$ cat config.mk
export PLATFORM = ihp-sg13g2
export DESIGN_NAME = keypad_entry_unit
export DESIGN_NICKNAME = d
export VERILOG_FILES = /design/src/rtl/keypad_pkg.sv /design/src/rtl/keypad_scanner.sv /design/src/rtl/keypad_entry_unit.sv
export SDC_FILE = /design/constraint.sdc
export NUM_CORES = 1
export LEC_CHECK = 0
export BUFFER_PORTS_ARGS = -buffer_cell sg13g2_buf_2
export CAP_MARGIN = 10
export CORE_MARGIN = 25
export CORE_UTILIZATION = 55
export CTS_CLUSTER_DIAMETER = 30
export DETAILED_ROUTE_END_ITERATION = 7
export PLACE_DENSITY_LB_ADDON = 0.15
export SETUP_SLACK_MARGIN = 0.3
export SYNTH_ARGS = -nofsm -noshare
export SYNTH_HDL_FRONTEND = slang
export SYNTH_SLANG_ARGS = --single-unit
$ cat constraint.sdc
create_clock -name clk -period 3.2 [get_ports clk]
set_clock_uncertainty 0.05 [all_clocks]
set_input_delay 0.64 -clock clk [delete_from_list [all_inputs] [get_ports clk]]
set_output_delay 0.64 -clock clk [all_outputs]
set_load 0.01 [all_outputs]
$ cat src/rtl/keypad_pkg.sv
// Shared types for the keypad entry path: scanner FSM states, key functions
// and the key_code -> function/digit map.
package keypad_pkg;

  typedef enum logic [2:0] {IDLE, SCAN, DEBOUNCE, HOLD, RELEASE} kstate_e;

  typedef enum logic [1:0] {KF_DIGIT, KF_BACKSPACE, KF_ENTER, KF_NONE} kfunc_e;

  typedef struct packed {
    kfunc_e     func;
    logic [3:0] digit;
  } kmap_t;

  // 4x4 uses the classic telephone-style layout; other geometries treat
  // codes 0..15 as hex digits, 16 as backspace, 17 as enter.
  function automatic kmap_t key_map(input int unsigned code,
                                    input int unsigned rows,
                                    input int unsigned cols);
    kmap_t m;
    m.func  = KF_NONE;
    m.digit = 4'd0;
    if (rows == 4 && cols == 4) begin
      case (code)
        0, 1, 2:  begin m.func = KF_DIGIT; m.digit = 4'(code + 1); end
        3:        begin m.func = KF_DIGIT; m.digit = 4'hA; end
        4, 5, 6:  begin m.func = KF_DIGIT; m.digit = 4'(code); end
        7:        begin m.func = KF_DIGIT; m.digit = 4'hB; end
        8, 9, 10: begin m.func = KF_DIGIT; m.digit = 4'(code - 1); end
        11:       begin m.func = KF_DIGIT; m.digit = 4'hC; end
        12:       m.func = KF_BACKSPACE;
        13:       begin m.func = KF_DIGIT; m.digit = 4'h0; end
        14:       m.func = KF_ENTER;
        15:       begin m.func = KF_DIGIT; m.digit = 4'hD; end
        default:  m.func = KF_NONE;
      endcase
    end else begin
      if (code < 16)       begin m.func = KF_DIGIT; m.digit = 4'(code); end
      else if (code == 16) m.func = KF_BACKSPACE;
      else if (code == 17) m.func = KF_ENTER;
    end
    return m;
  endfunction

endpackage

$ cat src/rtl/keypad_scanner.sv
// Column scanner with press debounce, hold and release debounce.
// Emits a combinational accept strobe plus registered key_valid/key_code.
module keypad_scanner
  import keypad_pkg::*;
#(
  parameter int ROWS            = 4,
  parameter int COLS            = 4,
  parameter int SCAN_DIV        = 50000,
  parameter int DEBOUNCE_CYCLES = 200000,
  localparam int KW             = $clog2(ROWS * COLS)
) (
  input  logic            clk,
  input  logic            rst,
  input  logic            enable_i,
  input  logic [ROWS-1:0] row_i,
  output logic [COLS-1:0] col_o,
  output kstate_e         state_o,
  output logic            accept_o,
  output logic [KW-1:0]   accept_code_o,
  output logic            key_valid_o,
  output logic [KW-1:0]   key_code_o
);

  localparam int CIW  = (COLS > 1) ? $clog2(COLS) : 1;
  localparam int RIW  = (ROWS > 1) ? $clog2(ROWS) : 1;
  localparam int CMAX = (SCAN_DIV > DEBOUNCE_CYCLES) ? SCAN_DIV : DEBOUNCE_CYCLES;
  localparam int CNTW = $clog2(CMAX + 1);
  localparam logic [CNTW-1:0] SCAN_LAST = CNTW'(SCAN_DIV - 1);
  localparam logic [CNTW-1:0] DEB_LAST  = CNTW'(DEBOUNCE_CYCLES - 1);

  kstate_e         state_q, state_d;
  logic [CIW-1:0]  col_q, col_d;
  logic [CNTW-1:0] cnt_q, cnt_d;
  logic [ROWS-1:0] pat_q, pat_d;
  logic [RIW-1:0]  ridx_q, ridx_d;
  logic            key_valid_q;
  logic [KW-1:0]   key_code_q;
  logic [RIW-1:0]  low_idx;
  logic            any_low;

  always_comb begin
    low_idx = '0;
    any_low = 1'b0;
    for (int r = ROWS - 1; r >= 0; r--) begin
      if (!row_i[r]) begin
        low_idx = RIW'(r);
        any_low = 1'b1;
      end
    end
  end

  always_ff @(posedge clk) begin
    if (rst) begin
      state_q     <= IDLE;
      col_q       <= '0;
      cnt_q       <= '0;
      pat_q       <= '1;
      ridx_q      <= '0;
      key_valid_q <= 1'b0;
      key_code_q  <= '0;
    end else begin
      state_q     <= state_d;
      col_q       <= col_d;
      cnt_q       <= cnt_d;
      pat_q       <= pat_d;
      ridx_q      <= ridx_d;
      key_valid_q <= accept_o;
      if (accept_o) key_code_q <= accept_code_o;
    end
  end

  always_comb begin
    state_d = state_q;
    col_d   = col_q;
    cnt_d   = cnt_q;
    pat_d   = pat_q;
    ridx_d  = ridx_q;
    case (state_q)
      IDLE: if (enable_i) begin
        state_d = SCAN;
        col_d   = '0;
        cnt_d   = '0;
      end
      SCAN: begin
        if (!enable_i) state_d = IDLE;
        else if (cnt_q == SCAN_LAST) begin
          cnt_d = '0;
          if (any_low) begin
            state_d = DEBOUNCE;
            pat_d   = row_i;
            ridx_d  = low_idx;
          end else begin
            col_d = (col_q == CIW'(COLS - 1)) ? '0 : col_q + CIW'(1);
          end
        end else cnt_d = cnt_q + CNTW'(1);
      end
      DEBOUNCE: begin
        if (!enable_i) state_d = IDLE;
        else if (row_i != pat_q) begin
          state_d = SCAN;
          cnt_d   = '0;
        end else if (accept_o) begin
          state_d = HOLD;
          cnt_d   = '0;
        end else cnt_d = cnt_q + CNTW'(1);
      end
      HOLD: if (&row_i) begin
        state_d = RELEASE;
        cnt_d   = '0;
      end
      RELEASE: begin
        if (!(&row_i)) cnt_d = '0;
        else if (cnt_q == DEB_LAST) begin
          state_d = enable_i ? SCAN : IDLE;
          cnt_d   = '0;
        end else cnt_d = cnt_q + CNTW'(1);
      end
      default: state_d = IDLE;
    endcase
  end

  always_comb begin
    col_o         = (state_q == IDLE) ? '1 : ~(COLS'(1) << col_q);
    accept_o      = (state_q == DEBOUNCE) && enable_i && (row_i == pat_q) &&
                    (cnt_q == DEB_LAST);
    accept_code_o = KW'(int'(ridx_q) * COLS + int'(col_q));
    state_o       = state_q;
    key_valid_o   = key_valid_q;
    key_code_o    = key_code_q;
  end

endmodule

$ cat src/rtl/keypad_entry_unit.sv
// Keypad entry top: scanner plus hex/decimal accumulator with backspace and
// enter, handing the entered value to the consumer on input_complete.
module keypad_entry_unit
  import keypad_pkg::*;
#(
  parameter int ROWS            = 4,
  parameter int COLS            = 4,
  parameter int SCAN_DIV        = 50000,
  parameter int DEBOUNCE_CYCLES = 200000,
  parameter int DATA_WIDTH      = 32
) (
  input  logic                          clk,
  input  logic                          rst,
  input  logic                          input_enable,
  input  logic                          radix_dec,
  input  logic [ROWS-1:0]               row_in,
  output logic [COLS-1:0]               col_out,
  output logic [DATA_WIDTH-1:0]         display_value,
  output logic [DATA_WIDTH-1:0]         input_data,
  output logic                          input_complete,
  output logic                          key_valid,
  output logic [$clog2(ROWS*COLS)-1:0]  key_code
);

  localparam int KW = $clog2(ROWS * COLS);
  localparam int DW = DATA_WIDTH;

  kstate_e       state;
  logic          accept;
  logic [KW-1:0] accept_code;
  kmap_t         km;
  logic [DW-1:0] acc_q, acc_d, data_q, data_d;
  logic          done_q, done_d;

  keypad_scanner #(
    .ROWS            (ROWS),
    .COLS            (COLS),
    .SCAN_DIV        (SCAN_DIV),
    .DEBOUNCE_CYCLES (DEBOUNCE_CYCLES)
  ) u_scan (
    .clk           (clk),
    .rst           (rst),
    .enable_i      (input_enable),
    .row_i         (row_in),
    .col_o         (col_out),
    .state_o       (state),
    .accept_o      (accept),
    .accept_code_o (accept_code),
    .key_valid_o   (key_valid),
    .key_code_o    (key_code)
  );

  assign km = key_map(int'(accept_code), ROWS, COLS);

  // Dropping input_enable aborts the entry, unless a key is still being released.
  always_comb begin
    acc_d  = acc_q;
    data_d = data_q;
    done_d = 1'b0;
    if (!input_enable && state != HOLD && state != RELEASE) acc_d = '0;
    else if (accept) begin
      case (km.func)
        KF_DIGIT: begin
          if (!radix_dec)          acc_d = {acc_q[DW-5:0], km.digit};
          else if (km.digit < 4'd10) acc_d = acc_q * DW'(10) + DW'(km.digit);
        end
        KF_BACKSPACE: acc_d = radix_dec ? '0 : (acc_q >> 4);
        KF_ENTER: begin
          data_d = acc_q;
          done_d = 1'b1;
          acc_d  = '0;
        end
        default: ;
      endcase
    end
  end

  always_ff @(posedge clk) begin
    if (rst) begin
      acc_q  <= '0;
      data_q <= '0;
      done_q <= 1'b0;
    end else begin
      acc_q  <= acc_d;
      data_q <= data_d;
      done_q <= done_d;
    end
  end

  assign display_value  = acc_q;
  assign input_data     = data_q;
  assign input_complete = done_q;

endmodule

==> impl_metrics.py, run 1 <==
metrics = {
    "die": {
        "die_w_um": 229,
        "core_um2": 31700,
        "initial_core_util_pct": 55.8,
        "pin_count": 82,
        "die_height_um": 229,
        "die-area_um2": 52600,
        "taps": 0,
        "rows": 47,
    },
    "worst_setup_path": {
        "critical_path_arrival_ps": 2840,
        "crit_buf_inv": 1,
        "crit_path_frequent_cell": "a221oi_1",
        "path_delay_family": "compound AO/OA/AOI/OAI gates",
        "endpoint_kind": "register",
        "crit_chain": "buf_1, nor2_1, mux2_1, a221oi_1, nor3_2, nor3_1, a21o_1, nand3_1, a221oi_1, nand2b_1, a221oi_1, nor4_2, xnor2_1, o21ai_1",
        "worstPathMaxFanout": 8,
        "cp.required_ps": 3310,
        "critPathLaunchType": "register",
        "slowest_stage": "a221oi_1",
        "path_class": "reg2reg",
        "max_stage_delay_ps": 340,
    },
    "route": {
        "ant_nets": 0,
        "drt-pass1-iter-count": 5,
        "routed_wl_um": 40300,
        "routed_via_density": 6.26,
        "drt_iter0_drc": 689,
        "drcViolationCount": 0,
        "vias": 10400,
        "routedWlPerCell_um": 24.2,
    },
    "sta": {
        "min_period_over_period_pct": 85.4,
        "drv_fanout": 1,
        "slew-limit-headroom_pct": 83.9,
        "tns_ps": 0,
        "maxSlewViolCount": 0,
        "grt_setup_unrepaired": "yes",
        "finalCriticalPeriod_ps": 2730,
        "setup_viol": 0,
        "fmax_mhz": 366,
        "final_hold_viol_count": 0,
        "tightest_slew_ps": 403,
    },
    "layout": {
        "nets": 1664,
        "syn2layout_area_growth_pct": 13.6,
        "diodes": 0,
        "drive_gt1_share_pct": 8.58,
        "fin_area_um2": 20100,
        "layout.cells.non_filler": 1667,
        "fin_util_pct": 63.3,
    },
    "cts": {
        "clk_pin_slew_ps": 30,
        "cts.path.max_buffers": 2,
        "hold_buffers": 0,
        "cts.sinks": 99,
        "cts_tree": "built",
        "htree_levels": 4,
        "cts_root_buf": "buf_8",
        "insertion_delay_ps": 300,
        "cts_buffers": 17,
    },
    "global_route": {
        "grt_pass1_vias": 9845,
        "use_metal2_pct": 25.4,
        "grt_overflow": 0,
        "grt_use_metal3_pct": 15.8,
        "use_metal4_pct": 0.0253,
        "busiest_layer": "Metal2",
        "grt_pass1_wl_um": 63000,
        "grt_usage_pct": 10.1,
        "grt_start_max_net_pins": 17,
        "grt_antenna_before_repair": 0,
    },
    "synthesis": {
        "yosys.area.top_type": "dfrbpq_1",
        "synth_commonest_cells": "nand2_1 (159), a21oi_1 (140), o21ai_1 (116)",
        "synthTopCellsByArea": "dfrbpq_1 (27%), a21oi_1 (7.2%), nand2_1 (6.5%)",
        "yosysWarningCount": 1,
        "synth_cell_types": 37,
        "synth_cells": 1409,
        "syn_area_per_cell_um2": 12.6,
        "synth_top_area_share_pct": 27.4,
        "synth-seq-area-share_pct": 27.4,
        "synth-seq-cells": 99,
        "synth_area_um2": 17700,
        "yosysMostFrequentCell": "nand2_1",
        "ys.flop_type": "dfrbpq_1",
    },
    "pwr": {
        "p_clk_share_pct": 39.2,
        "leakage_nw": 803,
        "powerDensity_nw_per_um2": 148,
        "combPwrFrac_pct": 4.1,
        "internal_power_mw": 2.47,
        "p_seq_share_pct": 56.7,
        "power_switching_mw": 0.490,
        "ir_drop_mv": 8.33,
        "p_sw_share_pct": 16.5,
    },
    "placement": {
        "place_area_um2": 18900,
        "hpwl_um": 31800,
        "portBuffers": 81,
        "dp.cells": 1601,
        "globalplace.congestion": 0.509,
    },
    "flow_run": {
        "maxCapViolations": 0,
    },
    "worst_hold_path": {
        "hp-class": "reg2reg",
    },
    "outcome": {
        "violations": "max-fanout violations",
        "status": "complete, but fails checks",
    },
}
## metrics by stage
stage / setup WS, ps / hold slack (ps) / total power, mW
6_report: 468 / 246 / 2.97
5_1_grt: 246 / 256 / 3.05
4_1_cts: 300 / 247 / 2.98
3_5_place_dp: 231 / 238 / 1.81
3_3_place_gp: 282 / 233 / 1.81
2_1_floorplan: 704 / 243 / 1.79
## flip-flops by register name (all words and copies together) (netlist names)
register and flops:
u_scan.cnt_q 18, input_data 32, u_scan.state_o 3, display_value 32, u_scan.pat_q 4, u_scan.key_code_o 4, u_scan.col_q 2, u_scan.key_valid_o 1
u_scan.ridx_q 2, input_complete 1
## cell type report
class / instances / area [µm²]
Timing Repair Buffer: 274 / 2190
Tie cell: 99 / 719
Clock buffer: 17 / 749
Inverter: 47 / 258
Fill cell: 1785 / 11600
Clock inverter: 13 / 70.8
Multi-Input combinational cell: 1118 / 11300
Sequential cell: 99 / 4850
## cells by family (layout without fill, tap and decap cells)
family / after synthesis / after routing / synth area share [%]
AND/OR/NAND/NOR: 645 / 645 / 32.7
flip-flops: 99 / 99 / 27.4
multiplexers: 17 / 17 / 1.74
buffers and inverters: 191 / 351 / 9.17
XOR/XNOR: 114 / 114 / 9.35
AO/OA/AOI/OAI: 342 / 342 / 19.5
other: 1 / 99 / 0.0410
## power by group through the flow
stage	Sequential [mW]	Combinational, mW	Clock (mW)
2_1_floorplan	1.69	0.0910	0
3_3_place_gp	1.70	0.116	0
3_5_place_dp	1.70	0.117	0
4_1_cts	1.68	0.118	1.18
5_1_grt	1.68	0.137	1.23
6_report	1.68	0.122	1.16
## metal layers
| metal | wire, µm | vias to the layer above | part of all wire, % |
|---|---|---|---|
| Metal1 | - | 5336 | - |
| Metal5 | 26 | - | 0.065 |
| Metal4 | 1890 | 5 | 4.7 |
| Metal2 | 20500 | 4757 | 51 |
| Metal3 | 17900 | 345 | 44 |
## tightest hold or removal path, delay by kind of cell (launching register included)
| kind | cells | cell delay, ps |
|---|---|---|
| flops | 1 | 170 |
| simple gates | 1 | 30 |
| compound gates | 1 | 50 |
## cells in the final DEF, fill, tap and decap left out
cell      netlist  final
a21o_1         25     25
a21oi_1       140    139
a21oi_2         1      2
a221oi_1       41     41
a22oi_1        19     19
and2_1         43     43
and3_1         16     16
and4_1         14     14
buf_1          86    169
buf_16          1     16
buf_2          36    103
buf_4          14      2
buf_8           7      1
dfrbpq_1       99     98
dfrbpq_2        0      1
inv_1          46     59
inv_2           1      1
mux2_1         17     17
nand2_1       159    159
nand2_2         2      2
nand2b_1       41     41
nand3_1        65     65
nand3b_1       12     12
nand4_1        19     19
nor2_1        113    113
nor2_2          1      1
nor2b_1        24     23
nor2b_2         0      1
nor3_1         52     50
nor3_2          2      4
nor4_1         23     21
nor4_2          7      9
o21ai_1       116    116
or2_1          34     34
or3_1          15     15
or4_1           3      3
tiehi           1     99
xnor2_1        74     74
xor2_1         40     40
## what timing repair did
action	4_1_cts	5_1_grt
setup buffers	1	35
setup endpoints to repair	1	13
pin swaps	1	21
resized for setup	0	14
## final timing paths
check / cells after the start / startpoint / end / slack [ps]
min: 2 / input_data[4] / input_data[4] / 250
max: 14 / display_value[14] / display_value[31] / 470
min reg2reg: 2 / input_data[4] / input_data[4] / 250
max reg2reg: 14 / display_value[14] / display_value[31] / 470
Power figures use the tool's default switching activity.
==> run 2, diff against run 1 <==
--- a/config.mk
+++ b/config.mk
@@ -7,11 +7,13 @@
 export LEC_CHECK = 0
 export BUFFER_PORTS_ARGS = -buffer_cell sg13g2_buf_2
 export CAP_MARGIN = 10
+export CORE_ASPECT_RATIO = 0.5
 export CORE_MARGIN = 25
 export CORE_UTILIZATION = 55
 export CTS_CLUSTER_DIAMETER = 30
 export DETAILED_ROUTE_END_ITERATION = 7
 export PLACE_DENSITY_LB_ADDON = 0.15
+export RECOVER_POWER = 25
 export SETUP_SLACK_MARGIN = 0.3
 export SYNTH_ARGS = -nofsm -noshare
 export SYNTH_HDL_FRONTEND = slang
==> constraint.sdc (replaced) <==
create_clock -name clk -period 3.2 [get_ports clk]
set_clock_uncertainty 0.05 [all_clocks]
set_input_delay 0.64 -clock clk [delete_from_list [all_inputs] [get_ports clk]]
set_output_delay 0.64 -clock clk [all_outputs]
set_load 0.02 [all_outputs]
==> run 2 against run 1 <==
  * The flow still finishes with violations (max-fanout violations)
  * Sequential share of layout area decreased by 0.13 points
  * Worst setup slack worse by 52 ps
  * Critical endpoint is now display_value[29]
  * Global-route usage decreased by 0.29 points
  * Total power about the same
  * Die area rose by 2.1%
  * Register-to-register slack got worse by 50 ps
  * Count of clock-buffer cells in the layout stayed put
  * Non-clock buffer count grew 14
  * Sequential power about the same
  * Critical path depth increased by 3
  * Maximum frequency is 1.9% lower
  * Largest cell class unchanged
  * Sequential cell count is the same
==> impl_metrics.py, run 2 (synthesis results as in run 1) <==
metrics = {
    "outcome": {
        "status": "complete, but fails checks",
        "violations": "max-fanout violations",
    },
    "global_route": {
        "grt_start_max_net_pins": 17,
        "grt_antenna_before_repair": 0,
        "grt_usage_pct": 9.77,
        "grt_overflow": 0,
        "grt_pass1_vias": 10100,
        "grt_pass1_wl_um": 64400,
    },
    "die": {
        "taps": 0,
        "die-area_um2": 53700,
        "die_w_um": 304,
        "pin_count": 82,
        "die_height_um": 177,
        "rows": 33,
        "initial_core_util_pct": 56.1,
        "core_um2": 31600,
    },
    "worst_setup_path": {
        "endpoint_kind": "register",
        "crit_buf_inv": 4,
        "crit_chain": "buf_2, buf_1, o21ai_1, a221oi_1, buf_2, and3_1, or3_1, nand4_1, nor4_2, buf_2, nand2_1, nor3_2, nand2_2, nor4_2, xnor2_1, o21ai_1, o21ai_1",
        "r2r_end": "display_value[29]",
        "critical_path_arrival_ps": 2900,
        "worstPathMaxFanout": 6,
        "r2r_cells": 17,
        "slowest_stage": "a221oi_1",
        "cp.required_ps": 3310,
        "regToRegStartpoint": "display_value[4]",
        "critPathLaunchType": "register",
        "startpoint": "display_value[4]",
        "r2r_slack_ps": 420,
        "endpoint": "display_value[29]",
        "critical_path_depth": 17,
        "max_stage_delay_ps": 270,
        "path_delay_family": "simple AND/OR/NAND/NOR gates",
        "path_class": "reg2reg",
    },
    "cts": {
        "htree_levels": 4,
        "cts_root_buf": "buf_8",
        "cts.sinks": 99,
        "cts_buffers": 17,
        "clk_pin_slew_ps": 30,
        "cts_tree": "built",
        "insertion_delay_ps": 300,
        "hold_buffers": 0,
        "cts.path.max_buffers": 2,
    },
    "route": {
        "drcViolationCount": 0,
        "wl_metal3_um": 17400,
        "routed_via_density": 6.32,
        "ant_nets": 0,
        "drt_iter0_drc": 730,
        "routed_wl_um": 41100,
        "wl_metal2_um": 21400,
        "routedWlPerCell_um": 24.4,
        "wl_metal4_um": 2260,
        "vias": 10600,
        "drt-pass1-iter-count": 5,
    },
    "sta": {
        "tns_ps": 0,
        "min_period_over_period_pct": 87.0,
        "slew-limit-headroom_pct": 65.7,
        "tightest_slew_ps": 860,
        "final_hold_viol_count": 0,
        "drv_fanout": 1,
        "fmax_mhz": 359,
        "setup_viol": 0,
        "finalCriticalPeriod_ps": 2780,
        "grt_setup_unrepaired": "yes",
        "maxSlewViolCount": 0,
    },
    "layout": {
        "diodes": 0,
        "layout.cells.non_filler": 1681,
        "syn2layout_area_growth_pct": 14.4,
        "nets": 1678,
        "drive_gt1_share_pct": 7.50,
        "final_cell_mix": "buf_1 (216), nand2_1 (157), a21oi_1 (138), o21ai_1 (116), nor2_1 (112)",
        "fill_cells": 1767,
        "layout_commonest_cell": "buf_1",
    },
    "flow_run": {
        "maxCapViolations": 0,
    },
    "placement": {
        "portBuffers": 81,
        "hpwl_um": 32100,
        "dp.cells": 1602,
        "globalplace.congestion": 0.494,
    },
    "worst_hold_path": {
        "hp-class": "reg2reg",
    },
    "pwr": {
        "powerDensity_nw_per_um2": 147,
        "leakage_nw": 783,
        "ir_drop_mv": 4.94,
    },
}
## run 2: changes by cell type in the layout (fill, tap and decap cells not counted), sizes merged
cell and delta:
buf +14
## run 2: power by group
group          internal (mW)  switching (mW)
clock                  0.761           0.401
combinational         0.0370          0.0849
sequential              1.68         0.00443
## run 2: what timing repair did
item	CTS	global route
endpoints found under the hold margin	0	0
endpoints found under the setup margin	7	13
setup buffers	10	39
pin swaps	6	29
gates resized for setup	1	34
## run 2: cell type report
type | count | area [µm²] | share of cell area, %
Multi-Input combinational cell | 1118 | 11300 | 56.0
Inverter | 47 | 258 | 1.27
Timing Repair Buffer | 288 | 2240 | 11.1
Clock buffer | 17 | 749 | 3.70
Tie cell | 99 | 719 | 3.55
Sequential cell | 99 | 4860 | 24.0
Clock inverter | 13 | 70.8 | 0.350
## run 2: worst reg2reg max path, stage delays in order, from the launching register on
cell and delay [ps]:
dfrbpq_2 240, buf_2 130, buf_1 120, o21ai_1 100, a221oi_1 270, buf_2 170, and3_1 140, or3_1 110
nand4_1 160, nor4_2 150, buf_2 130, nand2_1 90, nor3_2 180, nand2_2 140, nor4_2 140, xnor2_1 150
o21ai_1 90, o21ai_1 90
## run 2: per-layer routing
layer   up-vias  part of all wire [%]  track usage (%)
Metal3      445                    42             14.9
Metal4        4                   5.5            0.275
Metal5        -                 0.029                0
Metal1     5359                     -                -
Metal2     4817                    52             25.1
## run 2: worst min path at each step
stage	startpoint	end	slack, ps	depth (start not counted)
after detailed placement	input_data[7]	input_data[7]	240	2
final	input_data[9]	input_data[9]	240	2
after CTS	input_data[7]	input_data[7]	250	2
after global placement	input_data[12]	input_data[12]	230	2
after global routing	input_data[25]	input_data[25]	260	2
after floorplan	u_scan.cnt_q[0]	u_scan.cnt_q[0]	240	2
## run 2: through the flow
stage	hold WS, ps	setup slack, ps	utilization, %	power, mW	area, µm²
after global routing	262	201	64.1	3.05	20200
after global placement	232	273	60.0	1.81	18900
after CTS	246	302	62.9	2.98	19800
after floorplan	243	704	-	1.79	18400
final	242	417	64.1	2.97	20200
after detailed placement	237	186	60.0	1.82	18900
